<file path="src/rtl/bnn_layer_sequencer.sv">
// bnn_layer_sequencer
//   Control FSM for one binary-neural-network fully-connected layer pass.
//   Loads an image from an AXI-Stream into the input buffer, issues one
//   engine job per neuron, packs the 1-bit results 8 per byte (neuron 0 in
//   bit 0) and returns them on an output AXI-Stream, then pulses irq_done.
//
//   Optional build macro: BNN_SEQ_TIMEOUT_EN enables an engine watchdog in
//   WAIT (TIMEOUT_CYCLES). Without it WAIT waits indefinitely.
//
// Ports
//   clk, rst                      clock, asynchronous active-high reset
//   cfg_wr_en/addr/data           register writes: 0x00 CTRL (bit0 start,
//                                 bit1 abort), 0x01 IMG_LEN, 0x02 NUM_NEU
//   s_axis_tdata/tvalid/tlast     image stream in, s_axis_tready out
//   buf_we/waddr/wdata            input-buffer write port
//   eng_start/eng_neuron          engine job request
//   eng_done/eng_result           engine job completion and result bit
//   m_axis_tdata/tvalid/tlast     packed result stream, m_axis_tready in
//   busy, irq_done, err           status
module bnn_layer_sequencer #(
  parameter int IMG_BYTES_MAX  = 784,
  parameter int ADDR_W         = 10,
  parameter int NEURON_MAX     = 256,
  parameter int NEU_W          = 8,
  parameter int TIMEOUT_CYCLES = 4096
) (
  input  logic              clk,
  input  logic              rst,
  input  logic              cfg_wr_en,
  input  logic [7:0]        cfg_wr_addr,
  input  logic [31:0]       cfg_wr_data,
  input  logic [7:0]        s_axis_tdata,
  input  logic              s_axis_tvalid,
  input  logic              s_axis_tlast,
  output logic              s_axis_tready,
  output logic              buf_we,
  output logic [ADDR_W-1:0] buf_waddr,
  output logic [7:0]        buf_wdata,
  output logic              eng_start,
  output logic [NEU_W-1:0]  eng_neuron,
  input  logic              eng_done,
  input  logic              eng_result,
  output logic [7:0]        m_axis_tdata,
  output logic              m_axis_tvalid,
  output logic              m_axis_tlast,
  input  logic              m_axis_tready,
  output logic              busy,
  output logic              irq_done,
  output logic              err
);

  typedef enum logic [2:0] {
    S_IDLE, S_LOAD, S_ISSUE, S_WAIT, S_SEND, S_DONE
  } state_t;

  localparam logic [ADDR_W:0] IMG_MAX_L = (ADDR_W+1)'(IMG_BYTES_MAX);
  localparam logic [NEU_W:0]  NEU_MAX_L = (NEU_W+1)'(NEURON_MAX);

  state_t            state, state_nxt;
  logic [ADDR_W:0]   img_len;
  logic [NEU_W:0]    num_neu;
  logic [ADDR_W-1:0] beat;
  logic [NEU_W-1:0]  neu;
  logic [7:0]        pack;

  logic ctrl_wr, start_req, abort_req, cfg_ok;
  logic beat_last, neu_last, byte_full, timeout;

  assign ctrl_wr   = cfg_wr_en && (cfg_wr_addr == 8'h00);
  assign abort_req = ctrl_wr && cfg_wr_data[1];
  // Abort takes priority over a start carried in the same write.
  assign start_req = ctrl_wr && cfg_wr_data[0] && !cfg_wr_data[1];
  assign cfg_ok    = (img_len != '0) && (img_len <= IMG_MAX_L) &&
                     (num_neu != '0) && (num_neu <= NEU_MAX_L);
  assign beat_last = ({1'b0, beat} == img_len - (ADDR_W+1)'(1));
  assign neu_last  = ({1'b0, neu} == num_neu - (NEU_W+1)'(1));
  assign byte_full = (neu[2:0] == 3'd7);
  assign busy      = (state != S_IDLE);

  always_ff @(posedge clk or posedge rst) begin
    if (rst) state <= S_IDLE;
    else     state <= state_nxt;
  end

  always_comb begin
    state_nxt     = state;
    s_axis_tready = 1'b0;
    buf_we        = 1'b0;
    buf_waddr     = '0;
    buf_wdata     = '0;
    eng_start     = 1'b0;
    eng_neuron    = '0;
    m_axis_tvalid = 1'b0;
    m_axis_tdata  = '0;
    m_axis_tlast  = 1'b0;
    irq_done      = 1'b0;
    case (state)
      S_IDLE: if (start_req && cfg_ok) state_nxt = S_LOAD;
      S_LOAD: begin
        s_axis_tready = 1'b1;
        buf_we        = s_axis_tvalid;
        buf_waddr     = beat;
        buf_wdata     = s_axis_tdata;
        if (s_axis_tvalid && beat_last) state_nxt = S_ISSUE;
      end
      S_ISSUE: begin
        eng_start  = 1'b1;
        eng_neuron = neu;
        state_nxt  = S_WAIT;
      end
      S_WAIT: begin
        eng_neuron = neu;
        if (eng_done)     state_nxt = (byte_full || neu_last) ? S_SEND : S_ISSUE;
        else if (timeout) state_nxt = S_IDLE;
      end
      S_SEND: begin
        m_axis_tvalid = 1'b1;
        // pack only ever holds bits of neurons already collected for this
        // byte, so bits above the last neuron are already zero.
        m_axis_tdata  = pack;
        m_axis_tlast  = neu_last;
        if (m_axis_tready) state_nxt = neu_last ? S_DONE : S_ISSUE;
      end
      S_DONE: begin
        irq_done  = !abort_req;
        state_nxt = S_IDLE;
      end
      default: state_nxt = S_IDLE;
    endcase
    if (abort_req) state_nxt = S_IDLE;
  end

  always_ff @(posedge clk or posedge rst) begin
    if (rst) begin
      img_len <= IMG_MAX_L;
      num_neu <= (NEU_W+1)'(10);
      beat    <= '0;
      neu     <= '0;
      pack    <= '0;
      err     <= 1'b0;
    end else begin
      if (cfg_wr_en && state == S_IDLE) begin
        if (cfg_wr_addr == 8'h01) img_len <= cfg_wr_data[ADDR_W:0];
        if (cfg_wr_addr == 8'h02) num_neu <= cfg_wr_data[NEU_W:0];
      end
      // An abort freezes the datapath so err and counters are left as-is.
      if (!abort_req) begin
        case (state)
          S_IDLE: if (start_req) begin
            if (cfg_ok) begin
              err  <= 1'b0;
              beat <= '0;
              neu  <= '0;
              pack <= '0;
            end else begin
              err <= 1'b1;
            end
          end
          S_LOAD: if (s_axis_tvalid) begin
            beat <= beat + ADDR_W'(1);
            if (s_axis_tlast != beat_last) err <= 1'b1;
          end
          S_WAIT: begin
            if (eng_done) begin
              pack[neu[2:0]] <= eng_result;
              if (!(byte_full || neu_last)) neu <= neu + NEU_W'(1);
            end else if (timeout) begin
              err <= 1'b1;
            end
          end
          S_SEND: if (m_axis_tready) begin
            pack <= '0;
            if (!neu_last) neu <= neu + NEU_W'(1);
          end
          default: ;
        endcase
      end
    end
  end

`ifdef BNN_SEQ_TIMEOUT_EN
  localparam int TMO_W = $clog2(TIMEOUT_CYCLES + 1);
  logic [TMO_W-1:0] tmo_cnt;

  // Cleared whenever outside WAIT, so every entry to WAIT starts from zero.
  always_ff @(posedge clk or posedge rst) begin
    if (rst)                   tmo_cnt <= '0;
    else if (state != S_WAIT)  tmo_cnt <= '0;
    else if (!eng_done)        tmo_cnt <= tmo_cnt + TMO_W'(1);
  end

  assign timeout = (state == S_WAIT) && !eng_done &&
                   (tmo_cnt == TMO_W'(TIMEOUT_CYCLES - 1));

  logic unused_bits;
  assign unused_bits = ^cfg_wr_data[31:ADDR_W+1];
`else
  assign timeout = 1'b0;

  logic unused_bits;
  assign unused_bits = ^{cfg_wr_data[31:ADDR_W+1], 1'(TIMEOUT_CYCLES)};
`endif

endmodule

</file>
<file path="config.mk">
export PLATFORM = ihp-sg13g2
export DESIGN_NAME = bnn_layer_sequencer
export DESIGN_NICKNAME = d
export VERILOG_FILES = /design/src/rtl/bnn_layer_sequencer.sv
export SDC_FILE = /design/constraint.sdc
export NUM_CORES = 1
export LEC_CHECK = 0
export ABC_AREA = 1
export BUFFER_PORTS_ARGS = -buffer_cell sg13g2_buf_2
export CAP_MARGIN = 20
export CORE_UTILIZATION = 47
export DETAILED_ROUTE_END_ITERATION = 10
export PLACE_DENSITY_LB_ADDON = 0.12
export SLEW_MARGIN = 15
export SYNTH_ARGS = -nofsm -noshare
export SYNTH_HDL_FRONTEND = slang
export SYNTH_SLANG_ARGS = --single-unit
</file>
<file path="constraint.sdc">
create_clock -name clk -period 2.8 [get_ports clk]
set_input_delay 0.56 -clock clk [delete_from_list [all_inputs] [get_ports clk]]
set_output_delay 0.56 -clock clk [all_outputs]
set_load 0.03 [all_outputs]
</file>
# Yosys cells after proc, flatten, opt, wreduce, memory -nomap -nowiden
# Cells that the tools add are included.
[op_classes]
mux = 40
bitwise_logic = 1
add_sub_neg = 4
magnitude_cmp = 4
reduce_logical = 29
n_eq_ne = 23
[op_table]
columns = ["op", "n"]
rows = [
  ["$mux 8", 11],
  ["$pmux 8 s3", 2],
  ["$mux 10", 4],
  ["$mux 3", 7],
  ["$pmux 10 s2", 1],
  ["$ne 2x2->1 const B", 8],
  ["$pmux 3 s5", 1],
  ["$ne 3x3->1 const B", 4],
  ["$eq 10x11->1", 1],
  ["$le 11x10->1 const B", 1],
  ["$logic_and 1x1->1", 11],
  ["$mux 1", 11],
  ["$reduce_bool 11->1", 1],
  ["$sub 11x1->11 const B", 1],
  ["$add 10x1->10 const B", 1],
  ["$reduce_and 5->1", 2],
  ["$eq 3x3->1 const B", 3],
  ["$eq 8x9->1", 1],
  ["$le 9x9->1 const B", 1],
  ["$reduce_bool 9->1", 1],
  ["$sub 9x1->9 const B", 1],
  ["$add 8x1->8 const B", 1],
  ["$bwmux 8", 1],
  ["$eq 8x1->1 const B", 1],
  ["other kinds (20)", 24],
]
[totals]
out_inout_bits = 42
inputBits = 56
regBits = 50

# Depth between registers and ports, before layout
# Gate-level depths: netlist (run 1).
[logic_depth]
depth_word = 8
mapped_depth = 17
mapped_depth_nobuf = 17

# Worst setup path before layout (run 1)
# OpenSTA, ideal clock, no wires.
[synth_path]
path_kind = "input port to output port"
start = "input cfg_wr_addr[2]"
end = "output irq_done"
arrival_ps = 1316
stages = 7
required_time_ps = 2240
path_slack_ps = 924
cell_sequence = "nor2_1 -> nand2_1 -> nor3_1 -> nor2b_1 -> nand3_1 -> inv_1 -> nor4_1"
[synth_via]
elab_chain_cells = 5
[synth_rtl]
columns = ["item", "line_no", "rtl"]
rows = [
  ["from (decl)", "30", "input logic [7:0] cfg_wr_addr,"],
  ["$logic_not 8->1", "69", "assign ctrl_wr = cfg_wr_en && (cfg_wr_addr == 8'h00);"],
  ["$logic_and 1x1->1", "69", ""],
  ["$logic_and 1x1->1", "70", "assign abort_req = ctrl_wr && cfg_wr_data[1];"],
  ["$logic_not 1->1", "n/a", ""],
  ["$mux 1", "97", "case (state)"],
  ["to (decl)", "48", "output logic irq_done,"],
]
# No other way between the ends.

# Worst setup path in the final report (run 1)
[layout_path]
start = "register num_neu[1]"
end = "output m_axis_tlast"
[layout_via]
elab_chain_cells = 3
[layout_rtl]
columns = ["item", "line_no", "rtl"]
rows = [
  ["from (decl)", "61", "logic [NEU_W:0] num_neu;"],
  ["from (signal assigned)", "136", "num_neu <= (NEU_W+1)'(10);"],
  ["from (signal assigned)", "144", "if (cfg_wr_addr == 8'h02) num_neu <= cfg_wr_data[NEU_W:0];"],
  ["$sub 9x1->9", "76", "assign neu_last = ({1'b0, neu} == num_neu - (NEU_W+1)'(1));"],
  ["$eq 8x9->1", "76", ""],
  ["$mux 1", "97", ""],
  ["to (decl)", "45", "output logic m_axis_tlast,"],
]
# No other way between the ends.

==> results of run 1 <==
area by class of cell:
cell class | count | share of cell area, %
inverter | 69 | 5.63
timing repair buffer | 101 | 12.5
multi-input combinational | 357 | 44.6
clock buffer | 9 | 1.87
clock inverter | 6 | 0.467
sequential | 50 | 35.0
logic make-up after synthesis:
family | Yosys count | synth area share, %
compound gates | 62 | 9.26
flops | 50 | 40.0
xor+xnor | 15 | 3.55
simple gates | 277 | 37.1
mux | 3 | 0.888
buf+inv | 87 | 9.23
Yosys cell counts, types with 2 or more instances:
cell type	n	area share [%]
a21oi_1	12	1.8
a22oi_1	3	0.53
buf_1	12	1.4
buf_2	2	0.30
buf_4	3	0.71
dfrbpq_1	50	40
inv_1	67	5.9
mux2_1	3	0.89
nand2_1	115	14
nand2_2	17	3.0
nand2b_1	5	0.74
nand3_1	30	4.4
nand4_1	7	1.2
nor2_1	56	6.6
nor2_2	3	0.53
nor2b_1	22	3.3
nor3_1	15	2.2
o21ai_1	47	7.0
xnor2_1	13	3.1
xor2_1	2	0.47
power by group:
group / switching [W] / internal (W)
clock network: 0.000163 / 0.000125
registers: 0.0000437 / 0.00107
logic: 0.000511 / 0.000241
total: 0.000718 / 0.00143
per-layer routing:
| layer | part of all wire (%) | wire length [um] | track usage [%] |
|---|---|---|---|
| Metal5 | 0 | 0 | 0 |
| Metal2 | 49 | 6060 | 18.3 |
| Metal4 | 1.6 | 204 | 0.103 |
| Metal3 | 49 | 6130 | 13.4 |
per-stage QoR:
| step | area [sq um] | total power (W) | hold WS, ps | util [%] | std cells |
|---|---|---|---|---|---|
| floorplan | 6130 | 0.00169 | 265 | - | 494 |
| global placement | 6830 | 0.00186 | 278 | 54.8 | 577 |
| detailed placement | 6830 | 0.00187 | 279 | 54.8 | 577 |
| CTS | 6990 | 0.00216 | 295 | 56.1 | 592 |
| global route | 6990 | 0.00228 | 306 | 56.1 | 592 |
| finish | 6990 | 0.00215 | 289 | 56.1 | 592 |
path summary, 6_finish.rpt:
check                           startpoint           end  slack [ps]
worst max-delay path            num_neu[1]  m_axis_tlast         550
worst min-delay path               pack[4]       pack[4]         290
worst max register to register  num_neu[1]       pack[6]         660
worst min register to register     pack[4]       pack[4]         290
max in group asynchronous              rst        neu[6]        1570
min in group asynchronous              rst       beat[2]         580
worst min-delay path, stage by stage (launching register included):
cell and delay [ps]:
dfrbpq_1 180, nand2_1 40, o21ai_1 40
registers in the layout, summed over array words and instances, names as in the netlist:
name,cells
neu,8
num_neu,9
state,3
pack,8
img_len,11
err,1
beat,10
==> results.md, run 1 <==
* Status: complete, no violations
* Power per Cell Area at just over 300 mW/mm^2
* WP data required at between 2000 and 2500 ps
* Post-synthesis cell count at between 400 and 500
* Via density at 5.48
* Max-fanout violation count at 0
* Commonest non-fill, non-tap cell in the layout: nand2_1
* Initial antenna violation count at 0
* Hold crit path type: reg -> reg
* Achievable frequency at ~440 MHz
* Core Area at around 0.012 sq mm
* Area occupied by multi-input gates at roughly 0.0031 sq mm
* Nets at between 600 and 700
* Fraction of layout cells with a size suffix above 1 at 18.8%
* Clock root cell: buf_4
* Pre-CTS WS at around 450 ps
* Tapcells inserted at 0
* Commonest non-fill, non-tap cells in the layout: nand2_1, buf_2, inv_1
* Bufs on Longest Clock Path at 2
* Number of global-route vias before repair at between 3,000 and 4,000
* Critical path's largest stage delay at ~260 ps
* Post-CTS sizing at 0
* Final worst path period need at roughly 2300 ps
* Least-Margin Pin Slew at between 300 and 400 ps
* Drt pass-1 iters at 4
* Routed vias at approximately 3,200
* Critical path arrival at around 1700 ps
* Final Hold Vio Count at 0
* Fin crit share at between 80% and 90%
* First-pass GRT wire length at just over 20 mm
* Fin. max-slew vios at 0
* Post CTS Setup Buffer Count at 0
* Setup Viol. Count Final at 0
* Delay-heaviest family, CP: simple AND/OR/NAND/NOR gates
* Register area at approximately 0.0024 sq mm
* Worst setup EP type: output port
* Inserted Clock Buffers at 9
* Worst path cell trace: inv_4 > nor3_2 > nand3_1 > nor2_2 > nand3_1 > xnor2_1 > nor3_1 > nand2_1 > nor3_1 > buf_2
* H-tree depth at 3
* Hold Crit Depth at 2
* CTS tree: built
* Relative slew slack at between 80 and 90%
* Congestion Overflow GR at 0
* CP Buf/Inv Count at 2
* Worst Skew at 4.92 ps
* Pin count of the biggest net entering global routing at 9
* RSZ-0062 raised after global routing: false
* Synthesized area at just over 0.006 sq mm
* Hold buffers post-CTS at 0
* Clock slew at reported path FFs at approximately 50 ps
* DRC viols at 0
* Fillers at 763
* Drt initial violations at 199
* Diode count at 0
* Final WS setup at roughly 550 ps
* Die W at ~150 um
* Critical Path Stages at 10
* # rows at 29
* Setup Crit Path Kind: reg -> out
* Worst Reg-to-Reg Cells at 13
* Register area share after synthesis at approximately 40%
* Final wirelength at 12.4 mm
* Most common flop cell mapped by yosys: dfrbpq_1
* Net Count, Synth at 550
* Nature of the critical path startpoint: register
* Detail Placement HPWL at just over 10 mm
* Global Route Usage Sum at around 7.8%
* Io pins at 98
* Wire per inst at 20.9 um
* Total negative slack at 0 ps
* Initial core utilization at about half
* Peak supply drop at 4.73 mV
* FF+latch count, synth at 50
* Worst-Skew Late Latency at approximately 230 ps
* Slowest CP cell: dfrbpq_1
* Total clock sinks at 50
* Die H at ~150 um
* Ys Warns at 1
* Leakage at approximately 360 nW
* Gpl congestion at around 0.56
* Port bufs at between 70 and 80
* Yosys cell types at 30
* Mean area per synthesized cell at between 10 and 15 sq um
* Final ANT Viol Nets at 0
* DIE AREA at around 0.022 sq mm
* Number of max-cap violations at 0
* Max FO, Critical Path at 4
* Layout area overhead at 14.1%
No activity file was read; power rests on OpenSTA's default activity.
==> run 2: changes to the inputs <==
--- a/config.mk
+++ b/config.mk
@@ -5,7 +5,7 @@
 export SDC_FILE = /design/constraint.sdc
 export NUM_CORES = 1
 export LEC_CHECK = 0
-export ABC_AREA = 1
+export ABC_AREA = 0
 export BUFFER_PORTS_ARGS = -buffer_cell sg13g2_buf_2
 export CAP_MARGIN = 20
 export CORE_UTILIZATION = 47
==> constraint.sdc (replaced) <==
create_clock -name clk -period 1.85 [get_ports clk]
set_input_delay 0.37 -clock clk [delete_from_list [all_inputs] [get_ports clk]]
set_output_delay 0.37 -clock clk [all_outputs]
set_load 0.03 [all_outputs]
==> results.md, run 2 <==
* Status: complete, no violations
* Top cells by area, synth: dfrbpq_1, and2_1, o21ai_1
* Initial core utilization at around half
* Achievable frequency at between 500 and 600 MHz
* Layout area overhead at 14.6%
* Register area share after synthesis at 38.6%
* Worst setup EP type: output port
* Inserted Clock Buffers at 9
* Critical path arrival at between 1000 and 1500 ps
* Clock root cell: buf_4
* Mean area per synthesized cell at between 10 and 15 sq um
* Initial antenna violation count at 0
* Core Area at 0.0131 sq mm
* Relative slew slack at 89.3%
* Diode count at 0
* Routed vias at around 3,300
* WP data required at approximately 1500 ps
* Drt initial violations at just over 200
* Wire per inst at about 24 um
* Leakage at a little under 400 nW
* Reg with most FFs: img_len
* Bufs on Longest Clock Path at 2
* Final worst path period need at roughly 1700 ps
* Synthesized area at between 0.006 and 0.007 sq mm
* Top flop regs: img_len x11, beat x10, num_neu x9
* Clock slew at reported path FFs at approximately 50 ps
* Net Count, Synth at between 500 and 600
* Yosys cell types at 29
* Nets at roughly 600
* Final Hold Vio Count at 0
* Io pins at 98
* Die W at approximately 150 um
* Cell taking the most area after synthesis: dfrbpq_1
* XOR/XNOR share of the synthesized area at 3.43%
* Largest family of logic cells by synthesized area: simple AND/OR/NAND/NOR gates
* Setup Crit Path Kind: reg -> out
* Pre-CTS WS at between 100 and 150 ps
* Congestion Overflow GR at 0
* Number of global-route vias before repair at ~3,400
* Fillers at 783
* FF+latch count, synth at 50
* DIE AREA at approximately 0.023 sq mm
* Least-Margin Pin Slew at approximately 270 ps
* Pin count of the biggest net entering global routing at 9
* Util after Layout at 55.5%
* Fin. max-slew vios at 0
* Detail Placement HPWL at 11.0 mm
* Post-synthesis cell count at approximately 450
* Simple-gate share of the synthesized area at between 30 and 40%
* Total negative slack at 0 ps
* Most common flop cell mapped by yosys: dfrbpq_1
* Worst Skew at ~9.6 ps
* Power per Cell Area at 498 mW/mm^2
* Peak supply drop at 6.39 mV
* Total power at between 0.003 and 0.004 W
* Post-synthesis mux area share at under 10%
* Most frequent cell after synthesis: dfrbpq_1
* Commonest non-fill, non-tap cells in the layout: buf_2, dfrbpq_1, and2_1, buf_1, o21ai_1
* Final wirelength at about 14 mm
* Worst-Skew Late Latency at around 230 ps
* Hold buffers post-CTS at 0
* DRC viols at 0
* Die H at between 150 and 200 um
* Setup Viol. Count Final at 0
* Commonest non-fill, non-tap cell in the layout: buf_2
* Via density at approximately 6.0
* RSZ-0062 raised after global routing: false
* Number of max-cap violations at 0
* Gpl congestion at around 0.56
* Drt pass-1 iters at 4
* First-pass GRT wire length at 21.8 mm
* Total clock sinks at 50
* Commonest cells in the netlist: dfrbpq_1, and2_1, o21ai_1
* Max-fanout violation count at 0
* Global Route Usage Sum at under 10%
* Hold crit path type: in -> reg
* H-tree depth at 3
* CTS tree: built
* Port bufs at 76
* Tapcells inserted at 0
* Final WS setup at approximately 110 ps
* Max reg flops at 11
* Share of the synthesized area in the top cell type at between 30% and 40%
* Fraction of layout cells with a size suffix above 1 at 17.7%
* Compound-cell area share of the yosys netlist at 12.5%
* Max FO, Critical Path at 5
* Fin crit share at a little over nine tenths
* Final ANT Viol Nets at 0
* Nature of the critical path startpoint: register
* # rows at 30
* Ys Warns at 1
run 2: cell count changes in the layout (fill, tap and decap cells not counted), moves of 7 or more:
cell,previous run,this run
buf_2,76,83
buf_1,25,45
mux2_1,3,17
nand2_2,17,0
and2_1,1,45
inv_1,73,23
and3_1,0,8
nand2_1,115,40
nor4_1,1,13
nand4_1,7,15
a21o_1,0,14
nor2_1,56,24
run 2: per-stage QoR:
step | std cells | area, sq um | hold slack, ps
global route | 555 | 7280 | 264
detailed placement | 538 | 7080 | 287
finish | 555 | 7280 | 283
global placement | 538 | 7080 | 278
floorplan | 453 | 6350 | 261
CTS | 555 | 7260 | 278
run 2: what timing repair did:
item / CTS / global route
pin swaps: 1 / 0
setup endpoints to repair: 1 / 12
setup buffers: 2 / 0
gates resized for setup: 0 / 5
run 2: layout make-up:
cell class	instances	area, sq um	share of cell area (%)
flip-flops and latches	50	2450	33.7
clock inverters	6	32.7	0.449
multi-input cells	345	3490	48.0
repair buffers	128	1080	14.8
clock buffers	9	131	1.79
inverters	17	92.5	1.27
run 2: critical path: stages (launching register included):
cell,delay (ps)
dfrbpq_1,230
nor3_1,140
xnor2_1,120
nand4_1,130
a221oi_1,160
buf_2,120
and3_1,120
buf_2,110
run 2: final timing paths:
path                                 from           end  slack, ps  cells after the start
setup / recovery               num_neu[5]  m_axis_tlast        110                      7
hold / removal             cfg_wr_data[9]    img_len[9]        280                      2
setup reg to reg               num_neu[5]       pack[1]        230                      7
hold reg to reg                   pack[5]       pack[5]        290                      2
max in group asynchronous             rst       beat[2]        940                      4
min in group asynchronous             rst        neu[6]        450                      2
run 2: routing by layer:
layer / track usage (%) / vias up / wire length [um] / share of wire, %
Metal5: 0 / - / 0 / 0
Metal4: 0.0198 / 0 / 408 / 3.0
Metal3: 13.4 / 60 / 6360 / 47
Metal2: 19.4 / 1469 / 6810 / 50
Metal1: - / 1807 / - / -
run 2: cell families after synthesis:
family,count (synthesis)
and+or+nand+nor,234
muxes,17
DFF,50
buffers and inverters,58
xor gates and xnor gates,15
AOI/OAI and AO/OA,79
run 2: where the power goes:
part | switching, W | internal, W
combinational | 0.000819 | 0.000523
sequential | 0.000144 | 0.00169
clock | 0.000252 | 0.000190
==> run 3: changes to the inputs <==
--- a/config.mk
+++ b/config.mk
@@ -5,7 +5,7 @@
 export SDC_FILE = /design/constraint.sdc
 export NUM_CORES = 1
 export LEC_CHECK = 0
-export ABC_AREA = 0
+export ABC_AREA = 1
 export BUFFER_PORTS_ARGS = -buffer_cell sg13g2_buf_2
 export CAP_MARGIN = 20
 export CORE_UTILIZATION = 47
==> results.md, run 3 (same netlist as run 1, synthesis figures left out) <==
* Layout area overhead at 17.7%
* Final worst path period need at 1840 ps
* Setup Viol. Count Final at 0
* Wire per inst at approximately 21 um
* Nature of the critical path startpoint: register
* Tapcells inserted at 0
* Initial core utilization at 49.2%
* Max FO, Critical Path at 4
* Max reg flops at 11
* Final wirelength at 12.6 mm
* Inserted Clock Buffers at 9
* Relative slew slack at between 80 and 90%
* Top flop regs: img_len x11, beat x10, num_neu x9
* Detail Placement HPWL at just over 10 mm
* Initial antenna violation count at 0
* First-pass GRT wire length at approximately 20 mm
* H-tree depth at 3
* Switching Fraction at around a third
* Final Hold Vio Count at 0
* RSZ-0062 raised after global routing: true
* Die W at ~150 um
* Worst setup EP type: output port
* Number of max-cap violations at 0
* DIE AREA at about 0.022 sq mm
* Max-fanout violation count at 0
* Clock root cell: buf_4
* Least-Margin Pin Slew at 255 ps
* Total negative slack at 0 ps
* Worst Skew at ~5.2 ps
* Fillers at 731
* Hold buffers post-CTS at 0
* Io pins at slightly below 100
* WP data required at 1480 ps
* Hold crit path type: in -> reg
* Final WS setup at around 14 ps
* Power share of the clock group at a little over an eighth
* Worst-Skew Late Latency at 240 ps
* Clock slew at reported path FFs at ~50 ps
* Drt initial violations at between 150 and 200
* Reg power frac at between 50% and 60%
* Die H at about 150 um
* Achievable frequency at about 540 MHz
* Worst Reg-to-Reg Cells at 15
* Final ANT Viol Nets at 0
* Reg with most FFs: img_len
* Internal Power at 0.00222 W
* Routed vias at around 3,300
* Hold Crit Depth at 2
* Util after Layout at between 50% and 60%
* Diode count at 0
* Core Area at about 0.012 sq mm
* Congestion Overflow GR at 0
* Pin count of the biggest net entering global routing at 9
* Pre-CTS WS at around 23 ps
* Power per Cell Area at approximately 460 mW/mm^2
* NetSw at between 0.001 and 0.0015 W
* Fraction of layout cells with a size suffix above 1 at between 20% and 30%
* Status: complete, no violations
* Leakage at 358 nW
* Commonest non-fill, non-tap cells in the layout: nand2_1, buf_2, inv_1
* Via density at around 5.4
* Global Route Usage Sum at roughly 8.0%
* Bufs on Longest Clock Path at 2
* Critical path arrival at approximately 1500 ps
* DRC viols at 0
* Setup Crit Path Kind: reg -> out
* Total power at between 0.003 and 0.004 W
* Peak supply drop at approximately 6.9 mV
* CTS tree: built
* Total clock sinks at 50
* Number of global-route vias before repair at approximately 3,300
* Fin crit share at 99.3%
* Fin. max-slew vios at 0
* Drt pass-1 iters at 4
* # rows at 29
* Gpl congestion at between 0.5 and 0.6
* Nets at between 600 and 700
* Logic pwr share at between 30% and 40%
* Commonest non-fill, non-tap cell in the layout: nand2_1
* Port bufs at 76
## run 3: stage by stage
stage / cells / area, sq um / hold WS (ps)
2_1_floorplan: 494 / 6130 / 265
3_3_place_gp: 587 / 6910 / 279
3_5_place_dp: 587 / 6910 / 279
4_1_cts: 604 / 7100 / 263
5_1_grt: 609 / 7220 / 257
6_report: 609 / 7220 / 272
## run 3: metal layers
layer | routed length [um] | vias to the layer above | part of all wire, % | GRT usage (%)
Metal1 | - | 1812 | - | -
Metal2 | 6090 | 1412 | 48 | 18.7
Metal3 | 6190 | 50 | 49 | 13.7
Metal4 | 311 | 0 | 2.5 | 0
Metal5 | 0 | - | 0 | 0
## run 3: power groups by stage
stage	registers (W)	logic (W)	clock network, W
2_1_floorplan	0.00168	0.000882	0
3_3_place_gp	0.00170	0.00114	0
3_5_place_dp	0.00170	0.00116	0
4_1_cts	0.00168	0.00116	0.000455
5_1_grt	0.00169	0.00135	0.000498
6_report	0.00169	0.00120	0.000443
## run 3: layout make-up
class	instances	area, sq um	share of cell area (%)
multi-input combinational	357	3150	43.7
sequential	50	2460	34.1
timing repair buffer	118	1050	14.5
inverter	69	397	5.51
clock buffer	9	131	1.81
clock inverter	6	32.7	0.453
## run 3: path summary, 6_finish.rpt
| check | startpoint | to | slack (ps) |
|---|---|---|---|
| worst max-delay path | num_neu[0] | m_axis_tlast | 10 |
| worst min-delay path | cfg_wr_data[9] | img_len[9] | 270 |
| worst max register to register | num_neu[0] | neu[1] | 120 |
| worst min register to register | pack[6] | pack[6] | 290 |
| max in group asynchronous | rst | img_len[7] | 970 |
| min in group asynchronous | rst | beat[0] | 430 |
## run 3: repair_timing
item | CTS | global route
setup buffers | 2 | 5
gates resized for setup | 3 | 20
hold endpoints to repair | 0 | 0
endpoints found under the setup margin | 1 | 36
pin swaps | 1 | 6
## run 3: worst max-delay path, stage by stage (launching register included)
cell      delay, ps
dfrbpq_2        210
nor3_2          110
nand3_1         130
buf_1           100
nand2_1          30
nand2_1          60
xnor2_1         130
nor3_2          120
nand2_2          70
nor3_2          140
buf_8           120
